===== config.mk =====
export PLATFORM = asap7
export DESIGN_NAME = id_ex_stage
export DESIGN_NICKNAME = d
export VERILOG_FILES = /design/src/rtl/id_ex_stage.sv
export SDC_FILE = /design/constraint.sdc
export NUM_CORES = 1
export LEC_CHECK = 0
export BUFFER_PORTS_ARGS = -buffer_cell BUFx4_ASAP7_75t_R
export CORE_MARGIN = 0.75
export CORE_UTILIZATION = 45
export CORNER = TC
export CTS_BUF_LIST = BUFx4_ASAP7_75t_R
export DETAILED_ROUTE_END_ITERATION = 8
export PLACE_DENSITY = 0.75
export SLEW_MARGIN = 10
export SYNTH_ARGS = -nofsm -noshare
export SYNTH_HDL_FRONTEND = slang
export SYNTH_SLANG_ARGS = --single-unit

===== constraint.sdc =====
# times in ps, capacitances in fF
create_clock -name clk -period 451 [get_ports clk]
set_input_delay 45.1 -clock clk [delete_from_list [all_inputs] [get_ports clk]]
set_output_delay 45.1 -clock clk [all_outputs]
set_load 10 [all_outputs]

===== src/rtl/id_ex_stage.sv =====
// ID/EX pipeline register with load-use bubble insertion and EX/MEM, MEM/WB operand forwarding.
// Held fields only move on an accepted handshake; forwarding is re-evaluated every cycle.
module id_ex_stage #(
  parameter int XLEN = 32,
  parameter int RA_W = 5
) (
  input  logic            clk,
  input  logic            rst,
  input  logic            flush,
  input  logic            id_valid,
  output logic            id_ready,
  input  logic [RA_W-1:0] id_rs1,
  input  logic [RA_W-1:0] id_rs2,
  input  logic            id_rs1_used,
  input  logic            id_rs2_used,
  input  logic [XLEN-1:0] id_rs1_data,
  input  logic [XLEN-1:0] id_rs2_data,
  input  logic [XLEN-1:0] id_imm,
  input  logic            id_use_imm,
  input  logic [3:0]      id_alu_op,
  input  logic [RA_W-1:0] id_rd,
  input  logic            id_reg_write,
  input  logic            id_is_load,
  output logic            ex_valid,
  input  logic            ex_ready,
  output logic [XLEN-1:0] operand_a,
  output logic [XLEN-1:0] operand_b,
  output logic [3:0]      alu_op,
  output logic [RA_W-1:0] ex_rd,
  output logic            ex_reg_write,
  output logic            ex_is_load,
  input  logic [RA_W-1:0] mem_rd,
  input  logic [RA_W-1:0] wb_rd,
  input  logic            mem_reg_write,
  input  logic            wb_reg_write,
  input  logic [XLEN-1:0] mem_result,
  input  logic [XLEN-1:0] wb_data,
  output logic [15:0]     bubble_count
);

  logic            valid_r;
  logic [RA_W-1:0] rs1_r, rs2_r, rd_r;
  logic            rs1_used_r, rs2_used_r, use_imm_r, reg_write_r, is_load_r;
  logic [XLEN-1:0] rs1_data_r, rs2_data_r, imm_r;
  logic [3:0]      alu_op_r;
  logic [15:0]     bubble_cnt_r;
  logic            hazard_s;
  logic            ready_s;
  logic [XLEN-1:0] fwd_a_s, fwd_b_s;

  // MEM beats WB; x0 and unread sources always take the register-file value
  function automatic logic [XLEN-1:0] fwd_sel(
    input logic [RA_W-1:0] src,
    input logic            used,
    input logic [XLEN-1:0] held_data,
    input logic [RA_W-1:0] m_rd,
    input logic            m_we,
    input logic [XLEN-1:0] m_val,
    input logic [RA_W-1:0] w_rd,
    input logic            w_we,
    input logic [XLEN-1:0] w_val
  );
    logic [XLEN-1:0] r;
    if (!used || src == {RA_W{1'b0}}) begin
      r = held_data;
    end else if (m_we && m_rd == src) begin
      r = m_val;
    end else if (w_we && w_rd == src) begin
      r = w_val;
    end else begin
      r = held_data;
    end
    return r;
  endfunction

  // Load-use hazard detection and the decode handshake
  always_comb begin
    hazard_s = valid_r && is_load_r && reg_write_r && (rd_r != {RA_W{1'b0}}) &&
               ((id_rs1_used && id_rs1 == rd_r) || (id_rs2_used && id_rs2 == rd_r));
    ready_s  = !flush && !hazard_s && (!valid_r || ex_ready);
  end

  // Operand forwarding against the live MEM/WB producers
  always_comb begin
    fwd_a_s = fwd_sel(rs1_r, rs1_used_r, rs1_data_r, mem_rd, mem_reg_write, mem_result,
                      wb_rd, wb_reg_write, wb_data);
    fwd_b_s = fwd_sel(rs2_r, rs2_used_r, rs2_data_r, mem_rd, mem_reg_write, mem_result,
                      wb_rd, wb_reg_write, wb_data);
    if (use_imm_r) begin
      operand_b = imm_r;
    end else begin
      operand_b = fwd_b_s;
    end
    operand_a = fwd_a_s;
  end

  // Pipeline register: flush, then capture, then drain, else hold
  always_ff @(posedge clk) begin
    if (rst) begin
      valid_r     <= 1'b0;
      rs1_r       <= {RA_W{1'b0}};
      rs2_r       <= {RA_W{1'b0}};
      rd_r        <= {RA_W{1'b0}};
      rs1_used_r  <= 1'b0;
      rs2_used_r  <= 1'b0;
      use_imm_r   <= 1'b0;
      reg_write_r <= 1'b0;
      is_load_r   <= 1'b0;
      rs1_data_r  <= {XLEN{1'b0}};
      rs2_data_r  <= {XLEN{1'b0}};
      imm_r       <= {XLEN{1'b0}};
      alu_op_r    <= 4'd0;
    end else if (flush) begin
      valid_r <= 1'b0;
    end else if (id_valid && ready_s) begin
      valid_r     <= 1'b1;
      rs1_r       <= id_rs1;
      rs2_r       <= id_rs2;
      rd_r        <= id_rd;
      rs1_used_r  <= id_rs1_used;
      rs2_used_r  <= id_rs2_used;
      use_imm_r   <= id_use_imm;
      reg_write_r <= id_reg_write;
      is_load_r   <= id_is_load;
      rs1_data_r  <= id_rs1_data;
      rs2_data_r  <= id_rs2_data;
      imm_r       <= id_imm;
      alu_op_r    <= id_alu_op;
    end else if (ex_ready) begin
      valid_r <= 1'b0;
    end else begin
      valid_r <= valid_r;
    end
  end

  // Saturating load-use bubble counter; survives flush
  always_ff @(posedge clk) begin
    if (rst) begin
      bubble_cnt_r <= 16'd0;
    end else if (hazard_s && id_valid && (!valid_r || ex_ready) && !flush &&
                 bubble_cnt_r != 16'hFFFF) begin
      bubble_cnt_r <= bubble_cnt_r + 16'd1;
    end else begin
      bubble_cnt_r <= bubble_cnt_r;
    end
  end

  assign id_ready     = ready_s;
  assign ex_valid     = valid_r;
  assign alu_op       = alu_op_r;
  assign ex_rd        = rd_r;
  assign ex_reg_write = reg_write_r && valid_r;
  assign ex_is_load   = is_load_r && valid_r;
  assign bubble_count = bubble_cnt_r;

endmodule


==> results of run 1 <==
-- final cells by class --
| cell class | count | area [um^2] | area share |
|---|---|---|---|
| inverters | 123 | 5.39 | 0.0346 |
| flip-flops and latches | 137 | 39.9 | 0.256 |
| clock buffers | 17 | 1.74 | 0.0111 |
| multi-input cells | 571 | 62.5 | 0.401 |
| clock inverters | 15 | 3.13 | 0.0201 |
| repair buffers | 407 | 39.9 | 0.256 |
| well taps | 116 | 3.38 | 0.0217 |
-- what timing repair did --
item                                    4_1_cts  5_1_grt
endpoints found under the hold margin         4       74
hold buffers                                  3       74
setup buffers                                12        4
endpoints found under the setup margin       64       64
gates resized for setup                       7       45
cloned                                        0        7
pin swaps                                     1        6
-- power by group through the flow --
stage | clock, mW | sequential (mW) | combinational, mW
4_1_cts | 0.261 | 0.401 | 0.265
3_5_place_dp | 0 | 0.417 | 0.259
5_1_grt | 0.272 | 0.403 | 0.292
3_3_place_gp | 0 | 0.417 | 0.258
6_report | 0.258 | 0.401 | 0.282
2_1_floorplan | 0 | 0.415 | 0.180
-- layer usage --
layer / up-vias / global-route usage / share of wire
M3: 836 / 0.201 / 0.42
M1: 3935 / - / -
M2: 5260 / 0.299 / 0.38
M5: 0 / 0.0605 / 0.072
M4: 218 / 0.0537 / 0.12
M7: - / 0 / 0
M6: 0 / 0 / 0
-- path summary, 6_finish.rpt --
kind,startpoint,to,slack (ps),cells past startpoint
worst max register to register,ex_rd[3]$_SDFFE_PP0P_,rs2_data_r[20]$_SDFFE_PP0P_,54,6
worst max-delay path,rs1_r[4]$_SDFFE_PP0P_,operand_a[30],9,8
worst min-delay path,id_rs1_data[12],rs1_data_r[12]$_SDFFE_PP0P_,5,2
worst min register to register,bubble_count[15]$_SDFFE_PP0P_,bubble_count[15]$_SDFFE_PP0P_,56,1
-- worst max-delay path, cell delays in order (launching register included) --
cell      delay [ps]
DFFHQNx1          73
NAND2x1           22
AND5x1            47
AND2x4            29
NOR3x2            19
BUFx6f            30
AO32x1            31
AO22x1            28
BUFx4             37
-- flip-flops by register name, summed over array words and instances, names as in the netlist, 4 cells and up --
signal / cells
bubble_count: 16
rs1_r: 5
ex_rd: 5
rs2_data_r: 32
rs1_data_r: 32
alu_op: 4
imm_r: 32
rs2_r: 5
-- synthesized netlist by cell type, types with 2 or more instances --
cell,number,area [um^2]
BUFx6f,2,0.292
XOR2x2,24,3.85
OR5x1,3,0.350
BUFx3,13,1.14
AND5x1,5,0.583
INVx1,123,5.38
OR4x1,6,0.612
BUFx12f,11,2.89
AND4x1,6,0.612
OR2x2,5,0.437
AND3x1,66,5.77
AND2x2,12,1.05
DFFHQNx1,137,39.9
OA211x2,132,15.4
AO22x1,36,4.72
AO32x1,32,3.73
XNOR2x2,5,0.802
AO221x1,28,4.08
NOR3x1,2,0.321
OAI21x1,8,0.933
AO21x1,12,1.05
NOR2x1,15,1.31
OA21x2,31,3.16
BUFx2,55,4.01
NAND2x1,127,11.1
OR3x1,7,0.612
-- per-stage QoR --
step | setup TNS (ps) | area [um^2] | power, mW | utilization
after CTS | 0 | 148 | 0.927 | 0.594
after floorplan | 0 | 115 | 0.595 | -
final | 0 | 156 | 0.942 | 0.625
after detailed placement | 0 | 142 | 0.676 | 0.569
after global routing | -1.64 | 156 | 0.967 | 0.625
after global placement | 0 | 142 | 0.675 | 0.569
-- cell families after synthesis --
kind of cell              after synthesis  share of synthesized area
DFF                                   137                      0.347
and+or+nand+nor                       254                      0.198
xor gates and xnor gates               29                     0.0405
AOI/OAI and AO/OA                     284                      0.295
buffers and inverters                 204                      0.119
==> results.env, run 1 <==
STATUS='complete, no violations'
DR.PASS1.ITERS=4
M3WIRELENGTH_MM=1.41
MAX_CAP_VIOL_COUNT=0
NFILLCELLS=1336
CLOCK-SINKS=137
DRIVE_ABOVE_1_SHARE=0.518
LAYOUT.CELLS.NON_FILLER=1386
ANTENNA_VIOLATING_NETS_POST_ROUTE=0
CRITICAL_PATH.STARTPOINT_TYPE='flop'
SETUP_CP_TYPE='reg -> out'
CLOCK_POWER_SHARE=0.274
FINAL_NET_COUNT=1458
YOSYS_REGISTER_BITS=137
P_SWITCHING_uW=329
SEQUENTIALPOWERSHARE=0.426
PLACE.DETAILED.INSTANCES=1254
MIN_PERIOD_OVER_PERIOD=0.979
PIN_COUNT=294
YS_SEQ_AREA_FRAC=0.347
DRV_SLEW=0
SYNTH.DISTINCT_CELLS=31
FINAL_COMMON_CELL='BUFx4'
POSTSYNTHNETCOUNT=1109
DIE_FOOTPRINT_UM2=306
TIMING.HOLD.WS_PS=5.24
POSTSYNTH.TOPFLOPCELL='DFFHQNx1'
INSERTEDDIODECOUNT=0
DPL_WORST_SLACK_PS=59.7
WORSTSKEWPAIRLATENCY_PS=77
DIE_W_UM=17.5
REMAINING_DRC_ERRORS=0
CTS.CLK_SLEW.WORST_PATHS_PS=29
POWER_REPORT.INTERNAL_TOTAL_uW=614
AVGROUTEDWIREPERCELL_UM=2.43
CTS_MAX_LEVEL=4
CELLLEAKAGEPOWER_nW=149
FMAX_MHz=2260
MOSTFREQUENTLAYOUTCELLS='285 x BUFx4, 137 x DFFHQNx1, 132 x OA211x2'
FINALHOLDVIOLATIONS=0
MAX-SLEW-MARGIN-REL=0.444
SYNTH.YOSYS.WARNINGS=1
GRT_FIRST_PASS_WIRELENGTH_MM=4.69
POST-ROUTE-WORST-SETUP-SLACK_PS=9.41
GRT_START_MAX_NET_PINS=94
PLACE.GP.CONGESTION=0.604
GRT_UTIL_ALL_LAYERS=0.123
SYNTHESIS.AREA_UM2=115
DETAILROUTE.VIA_COUNT=10200
TIGHTEST_SLEW_PS=178
TRITONCTS='built'
PLACEABLE_CORE_AREA_UM2=249
TIMING.CRITICAL_PATH.TO_TYPE='output port'
ROWS=58
POWER-PER-CELL-AREA_nW_PER_UM2=6040
DRTITER0DRC=364
PORTBUFFERS=293
MAX_ROOT_SINK_BUFFERS=2
M2_LAYER_WIRELENGTH_IN_THE_FINAL_ROUTING_MM=1.29
LAYOUT_SKEW_PS=6.20
DETAIL_ROUTE.VIAS_PER_CELL=7.39
FLOW.AREA_GROWTH_FROM_SYNTHESIS_PCT=35.7
DETAILEDPLACEMENTHPWL_MM=2.42
POWER.SWITCHING_FRACTION=0.349
SYN_AREA_PER_CELL_UM2=0.127
TRITONCTS.NUM_BUFFERS=17
FINALSETUPVIOLCOUNT=0
CTS_ROOT_BUFFER='BUFx4'
PERIOD_MINUS_SLACK_PS=442
WL_M4_UM=417
HOLDCRITPATHCLASS='in -> reg'
POWER.IR.VDD_WORST_uV=2580
NUMBER_OF_GLOBAL_ROUTE_VIAS_BEFORE_REPAIR=8750
INITIAL_UTILIZATION=0.461
DIE_Y_UM=17.5
WP_DATA_ARRIVAL_PS=396
NETLIST_INSTANCES=908
SYNTH_ASYNC_RESET_RATIO=0
CP_MAX_FO=16
REMAINING_GLOBAL_ROUTE_OVERFLOW=0
ROUTE.FINAL.WIRE_LENGTH_MM=3.37
POWER_FRAC_COMB=0.300
WORST_EP_REQUIRED_TIME_PS=406
(Power assumes the default switching activity.)
==> run 2: changes to the inputs <==
--- a/config.mk
+++ b/config.mk
@@ -11,7 +11,7 @@
 export CORNER = TC
 export CTS_BUF_LIST = BUFx4_ASAP7_75t_R
 export DETAILED_ROUTE_END_ITERATION = 8
-export PLACE_DENSITY = 0.75
+export PLACE_DENSITY = 0.8
 export SLEW_MARGIN = 10
 export SYNTH_ARGS = -nofsm -noshare
 export SYNTH_HDL_FRONTEND = slang
==> run 2 against run 1 <==
Net effect: combinational power up 3%; critical path depth stayed put; largest cell class unchanged; cell area grew 2.1%; first-iteration DRC count decreased by 24%; die area unchanged; via count grew 2.0%; critical path type unchanged; fmax decreased by 0.72%; hold slack better by 0.90 ps.
==> results.env, run 2 (synthesis results as in run 1) <==
HOLD_DEPTH=2
WL_M4_UM=394
M2_LAYER_WIRELENGTH_IN_THE_FINAL_ROUTING_MM=1.27
GRT_START_MAX_NET_PINS=135
WORST_EP_REQUIRED_TIME_PS=406
WP_DATA_ARRIVAL_PS=400
CTS_MAX_LEVEL=4
NUMBER_OF_GLOBAL_ROUTE_VIAS_BEFORE_REPAIR=9052
MOSTFREQUENTLAYOUTCELLS='264 x BUFx4, 137 x DFFHQNx1, 132 x OA211x2'
MIN_PERIOD_OVER_PERIOD=0.986
FINAL_NET_COUNT=1495
M3WIRELENGTH_MM=1.49
FINALHOLDVIOLATIONS=0
DIE_W_UM=17.5
GRT_FIRST_PASS_WIRELENGTH_MM=4.78
DRIVE_ABOVE_1_SHARE=0.531
PORTBUFFERS=293
HOLDCRITPATHCLASS='in -> reg'
CTS.CLK_SLEW.WORST_PATHS_PS=31
TRITONCTS.NUM_BUFFERS=17
GRT_SETUP_UNREPAIRED='yes'
REMAINING_GLOBAL_ROUTE_OVERFLOW=0
POWER-PER-CELL-AREA_nW_PER_UM2=6050
CELLLEAKAGEPOWER_nW=153
DRV_SLEW=0
TRITONCTS='built'
LAYOUT_SKEW_PS=6.57
DIE_FOOTPRINT_UM2=306
SETUP_CP_TYPE='reg -> out'
ROUTE.FINAL.WIRE_LENGTH_MM=3.40
POST-ROUTE-WORST-SETUP-SLACK_PS=6.21
ROWS=58
AVGROUTEDWIREPERCELL_UM=2.39
POWER.IR.VDD_WORST_uV=2690
FINAL_COMMON_CELL='BUFx4'
POWER_uW=963
CLOCK-SINKS=137
DPL_WORST_SLACK_PS=62.1
PLACEABLE_CORE_AREA_UM2=249
CTS_ROOT_BUFFER='BUFx4'
WORST_SETUP_SP='rs1_r[0]$_SDFFE_PP0P_'
INITIAL_UTILIZATION=0.461
DETAILEDPLACEMENTHPWL_MM=2.36
TIMING.CRITICAL_PATH.TO='operand_a[9]'
REG_TOP3='imm_r: 32 flops, rs1_data_r: 32 flops, rs2_data_r: 32 flops'
PLACE.GP.CONGESTION=0.585
FINALSETUPVIOLCOUNT=0
WORSTSKEWPAIRLATENCY_PS=78
FMAX_MHz=2250
INSERTEDDIODECOUNT=0
TIMING.REG2REG.WORST_PATH_DEPTH=7
PIN_COUNT=294
STATUS='complete, no violations'
FLOW.AREA_GROWTH_FROM_SYNTHESIS_PCT=38.5
ANTENNA_VIOLATING_NETS_POST_ROUTE=0
PERIOD_MINUS_SLACK_PS=445
GRT_UTIL_ALL_LAYERS=0.125
FINAL_UTIL=0.638
DETAILROUTE.VIA_COUNT=10500
WORSTREG2REGSTART='ex_rd[2]$_SDFFE_PP0P_'
DR.PASS1.ITERS=4
REMAINING_DRC_ERRORS=0
MAX-SLEW-MARGIN-REL=0.0877
DIE_Y_UM=17.5
TIMING.CRITICAL_PATH.TO_TYPE='output port'
CP_MAX_FO=8
DETAIL_ROUTE.VIAS_PER_CELL=7.35
DRTITER0DRC=277
WORSTREG2REGEND='alu_op[3]$_SDFFE_PP0P_'
CRITICAL_PATH.STARTPOINT_TYPE='flop'
MAX_ROOT_SINK_BUFFERS=2
RRSETUPSLACK_PS=11
TIGHTEST_SLEW_PS=292
MAX_CAP_VIOL_COUNT=0
## run 2: repair_timing
| item | 4_1_cts | 5_1_grt |
|---|---|---|
| setup buffers | 10 | 2 |
| hold endpoints to repair | 30 | 89 |
| gates cloned | 1 | 9 |
| setup endpoints to repair | 64 | 64 |
| hold buffers | 29 | 89 |
| resized for setup | 12 | 78 |
| pin swaps | 0 | 5 |
## run 2: worst min path at each step
stage / startpoint / endpoint
2_1_floorplan: rst / bubble_count[15]$_SDFFE_PP0P_
3_3_place_gp: bubble_count[15]$_SDFFE_PP0P_ / bubble_count[15]$_SDFFE_PP0P_
3_5_place_dp: bubble_count[15]$_SDFFE_PP0P_ / bubble_count[15]$_SDFFE_PP0P_
4_1_cts: id_rs2_data[16] / rs2_data_r[16]$_SDFFE_PP0P_
5_1_grt: id_rs2_used / rs2_used_r$_SDFFE_PP0P_
6_report: id_alu_op[2] / alu_op[2]$_SDFFE_PP0P_
## run 2: worst max-delay path, cell delays in order, from the launching register on
cell and delay, ps:
DFFHQNx1 61, XOR2x2 37, AND5x1 44, AND2x4 29, NOR3x2 22, BUFx4f 31, AO32x1 31, AO22x1 27
BUFx4 36
## run 2: per-layer routing
metal	vias to the layer above	part of all wire	GRT usage
M1	4010	-	-
M6	0	0	0
M2	5432	0.37	0.298
M3	803	0.44	0.211
M4	211	0.12	0.0464
M7	-	0	0
M5	0	0.071	0.0640
## run 2: final cells by class
type                            count  area [um^2]
Clock buffer                       17         1.74
Sequential cell                   137         39.9
Tap cell                          116         3.38
Clock inverter                     15         2.99
Fill cell                        1219         90.2
Timing Repair Buffer              444         43.5
Multi-Input combinational cell    571         62.3
Inverter                          123         5.41
## run 2: stage by stage
stage / hold WS, ps / cells / area, um^2 / setup TNS (ps)
finish: 6.14 / 1423 / 159 / 0
global route: 0.422 / 1423 / 159 / -76.9
CTS: 0.0756 / 1323 / 150 / 0
detailed placement: 57.1 / 1251 / 142 / 0
global placement: 56.7 / 1251 / 142 / 0
floorplan: 39.8 / 908 / 115 / 0
## run 2: power breakdown
group / switching (mW) / internal, mW
registers: 0.0185 / 0.383
clock network: 0.177 / 0.0926
logic: 0.144 / 0.147
total: 0.340 / 0.623
==> run 3: changes to the inputs <==
--- a/config.mk
+++ b/config.mk
@@ -6,6 +6,7 @@
 export NUM_CORES = 1
 export LEC_CHECK = 0
 export BUFFER_PORTS_ARGS = -buffer_cell BUFx4_ASAP7_75t_R
+export CORE_ASPECT_RATIO = 2
 export CORE_MARGIN = 0.75
 export CORE_UTILIZATION = 45
 export CORNER = TC
==> run 3 against run 2 <==
Net effect: critical path depth unchanged; sequential cell count did not move; sequential share of layout area about the same; register-to-register slack improved by 81 ps; critical endpoint is now operand_a[16].
==> results.env, run 3 (synthesis results as in run 1) <==
DRIVE_ABOVE_1_SHARE=0.535
PORTBUFFERS=293
FINALSETUPVIOLCOUNT=0
ROUTE.FINAL.WIRE_LENGTH_MM=3.56
POWER.IR.VDD_WORST_uV=4190
NUMBER_OF_GLOBAL_ROUTE_VIAS_BEFORE_REPAIR=9613
LAYOUT_SKEW_PS=5.94
INSERTEDDIODECOUNT=0
POWER_uW=928
CELLLEAKAGEPOWER_nW=152
POWER-PER-CELL-AREA_nW_PER_UM2=5830
TIMING.CRITICAL_PATH.TO_TYPE='output port'
CTS.CLK_SLEW.WORST_PATHS_PS=27
PLACE.GP.CONGESTION=0.600
STATUS='complete, no violations'
WORST_EP_REQUIRED_TIME_PS=406
FINALHOLDVIOLATIONS=0
SETUP_CP_TYPE='reg -> out'
GRT_START_MAX_NET_PINS=98
CP_MAX_FO=9
GRT_SETUP_UNREPAIRED='yes'
DR.PASS1.ITERS=4
GRT_UTIL_ALL_LAYERS=0.134
REGAREA_UM2=39.9
DIE_W_UM=12.8
FINAL_NET_COUNT=1505
TRITONCTS='built'
DPL_WORST_SLACK_PS=69.2
INITIAL_UTILIZATION=0.455
TIGHTEST_SLEW_PS=164
TRITONCTS.NUM_BUFFERS=17
MAX_ROOT_SINK_BUFFERS=2
DRTITER0DRC=240
DRV_SLEW=0
WORSTREG2REGSTART='ex_valid$_SDFFE_PP0P_'
DETAILROUTE.VIA_COUNT=10500
CRITICAL_PATH.STARTPOINT_TYPE='flop'
CTS_MAX_LEVEL=4
REMAINING_DRC_ERRORS=0
MAX_CAP_VIOL_COUNT=0
DETAILEDPLACEMENTHPWL_MM=2.57
MIN_FROM='flush'
POST-ROUTE-WORST-SETUP-SLACK_PS=10.2
WORST_SETUP_SP='rs1_r[0]$_SDFFE_PP0P_'
FMAX_MHz=2270
MULTI_INPUT_COMB_AREA_UM2=62.1
MOSTFREQUENTLAYOUTCELLS='268 x BUFx4, 137 x DFFHQNx1, 132 x OA211x2'
PERIOD_MINUS_SLACK_PS=441
AVGROUTEDWIREPERCELL_UM=2.40
TIMING.HOLD.WS_PS=11.1
GRT_FIRST_PASS_WIRELENGTH_MM=5.14
FLOW.AREA_GROWTH_FROM_SYNTHESIS_PCT=38.4
CLOCK-SINKS=137
ROWS=83
PLACEABLE_CORE_AREA_UM2=253
NFILLCELLS=1231
MAX-SLEW-MARGIN-REL=0.489
ANTENNA_VIOLATING_NETS_POST_ROUTE=0
WP_DATA_ARRIVAL_PS=396
REMAINING_GLOBAL_ROUTE_OVERFLOW=0
DETAIL_ROUTE.VIAS_PER_CELL=7.07
WORSTSKEWPAIRLATENCY_PS=79
PIN_COUNT=294
REG_TOP3='imm_r: 32 flops, rs1_data_r: 32 flops, rs2_data_r: 32 flops'
HOLDCRITPATHCLASS='in -> reg'
CTS_ROOT_BUFFER='BUFx4'
FINAL_COMMON_CELL='BUFx4'
MIN_PERIOD_OVER_PERIOD=0.977
DIE_FOOTPRINT_UM2=309
DIE_Y_UM=24.1
## run 3: cell types whose count changed in the layout (fill, tap and decap cells not counted), sizes merged
cell / previous run / this run
INV: 132 / 137
BUF: 461 / 473
CKINVDC: 6 / 0
OAI21: 10 / 9
## run 3: cell type report
class / instances / area share
clock inverters: 14 / 0.00779
flip-flops and latches: 137 / 0.251
inverters: 123 / 0.0339
multi-input cells: 570 / 0.390
repair buffers: 455 / 0.276
clock buffers: 18 / 0.0115
well taps: 166 / 0.0304
## run 3: final timing paths
kind / cells after the start / end / slack (ps)
worst max-delay path: 8 / operand_a[16] / 10
worst min-delay path: 4 / ex_valid$_SDFFE_PP0P_ / 11
worst max register to register: 6 / imm_r[11]$_SDFFE_PP0P_ / 92
worst min register to register: 1 / bubble_count[15]$_SDFFE_PP0P_ / 58
## run 3: worst max-delay path, cell delays in order (launching register included)
cell and delay (ps):
DFFHQNx1 59, XOR2x2 37, AND5x1 44, AND2x4 28, NOR3x2 20, BUFx6f 27
AO32x1 33, AO22x1 28, BUFx4 36
## run 3: power breakdown
| part | switching [mW] | internal (mW) |
|---|---|---|
| Combinational | 0.146 | 0.144 |
| Sequential | 0.0184 | 0.384 |
| Clock | 0.148 | 0.0864 |
| Total | 0.313 | 0.615 |
## run 3: what timing repair did
action / CTS / global route
resized for setup: 11 / 61
endpoints found under the hold margin: 54 / 70
hold buffers: 53 / 70
setup endpoints to repair: 64 / 62
pin swaps: 1 / 5
setup buffers: 10 / 3
cloned: 1 / 4
## run 3: through the flow
stage	utilization	cell area [um^2]	setup TNS (ps)	instances
after floorplan	-	115	0	908
after global placement	0.568	144	0	1310
after detailed placement	0.568	144	0	1310
after CTS	0.601	152	0	1406
after global routing	0.629	159	-18.0	1483
final	0.629	159	0	1483
## run 3: routing by layer
metal | track usage | up-vias | wire length (um)
M7 | 0.00163 | - | 0
M6 | 0 | 0 | 0
M5 | 0.0535 | 0 | 177
M4 | 0.0586 | 186 | 403
M3 | 0.273 | 797 | 1800
M2 | 0.270 | 5481 | 1180
M1 | - | 4028 | -
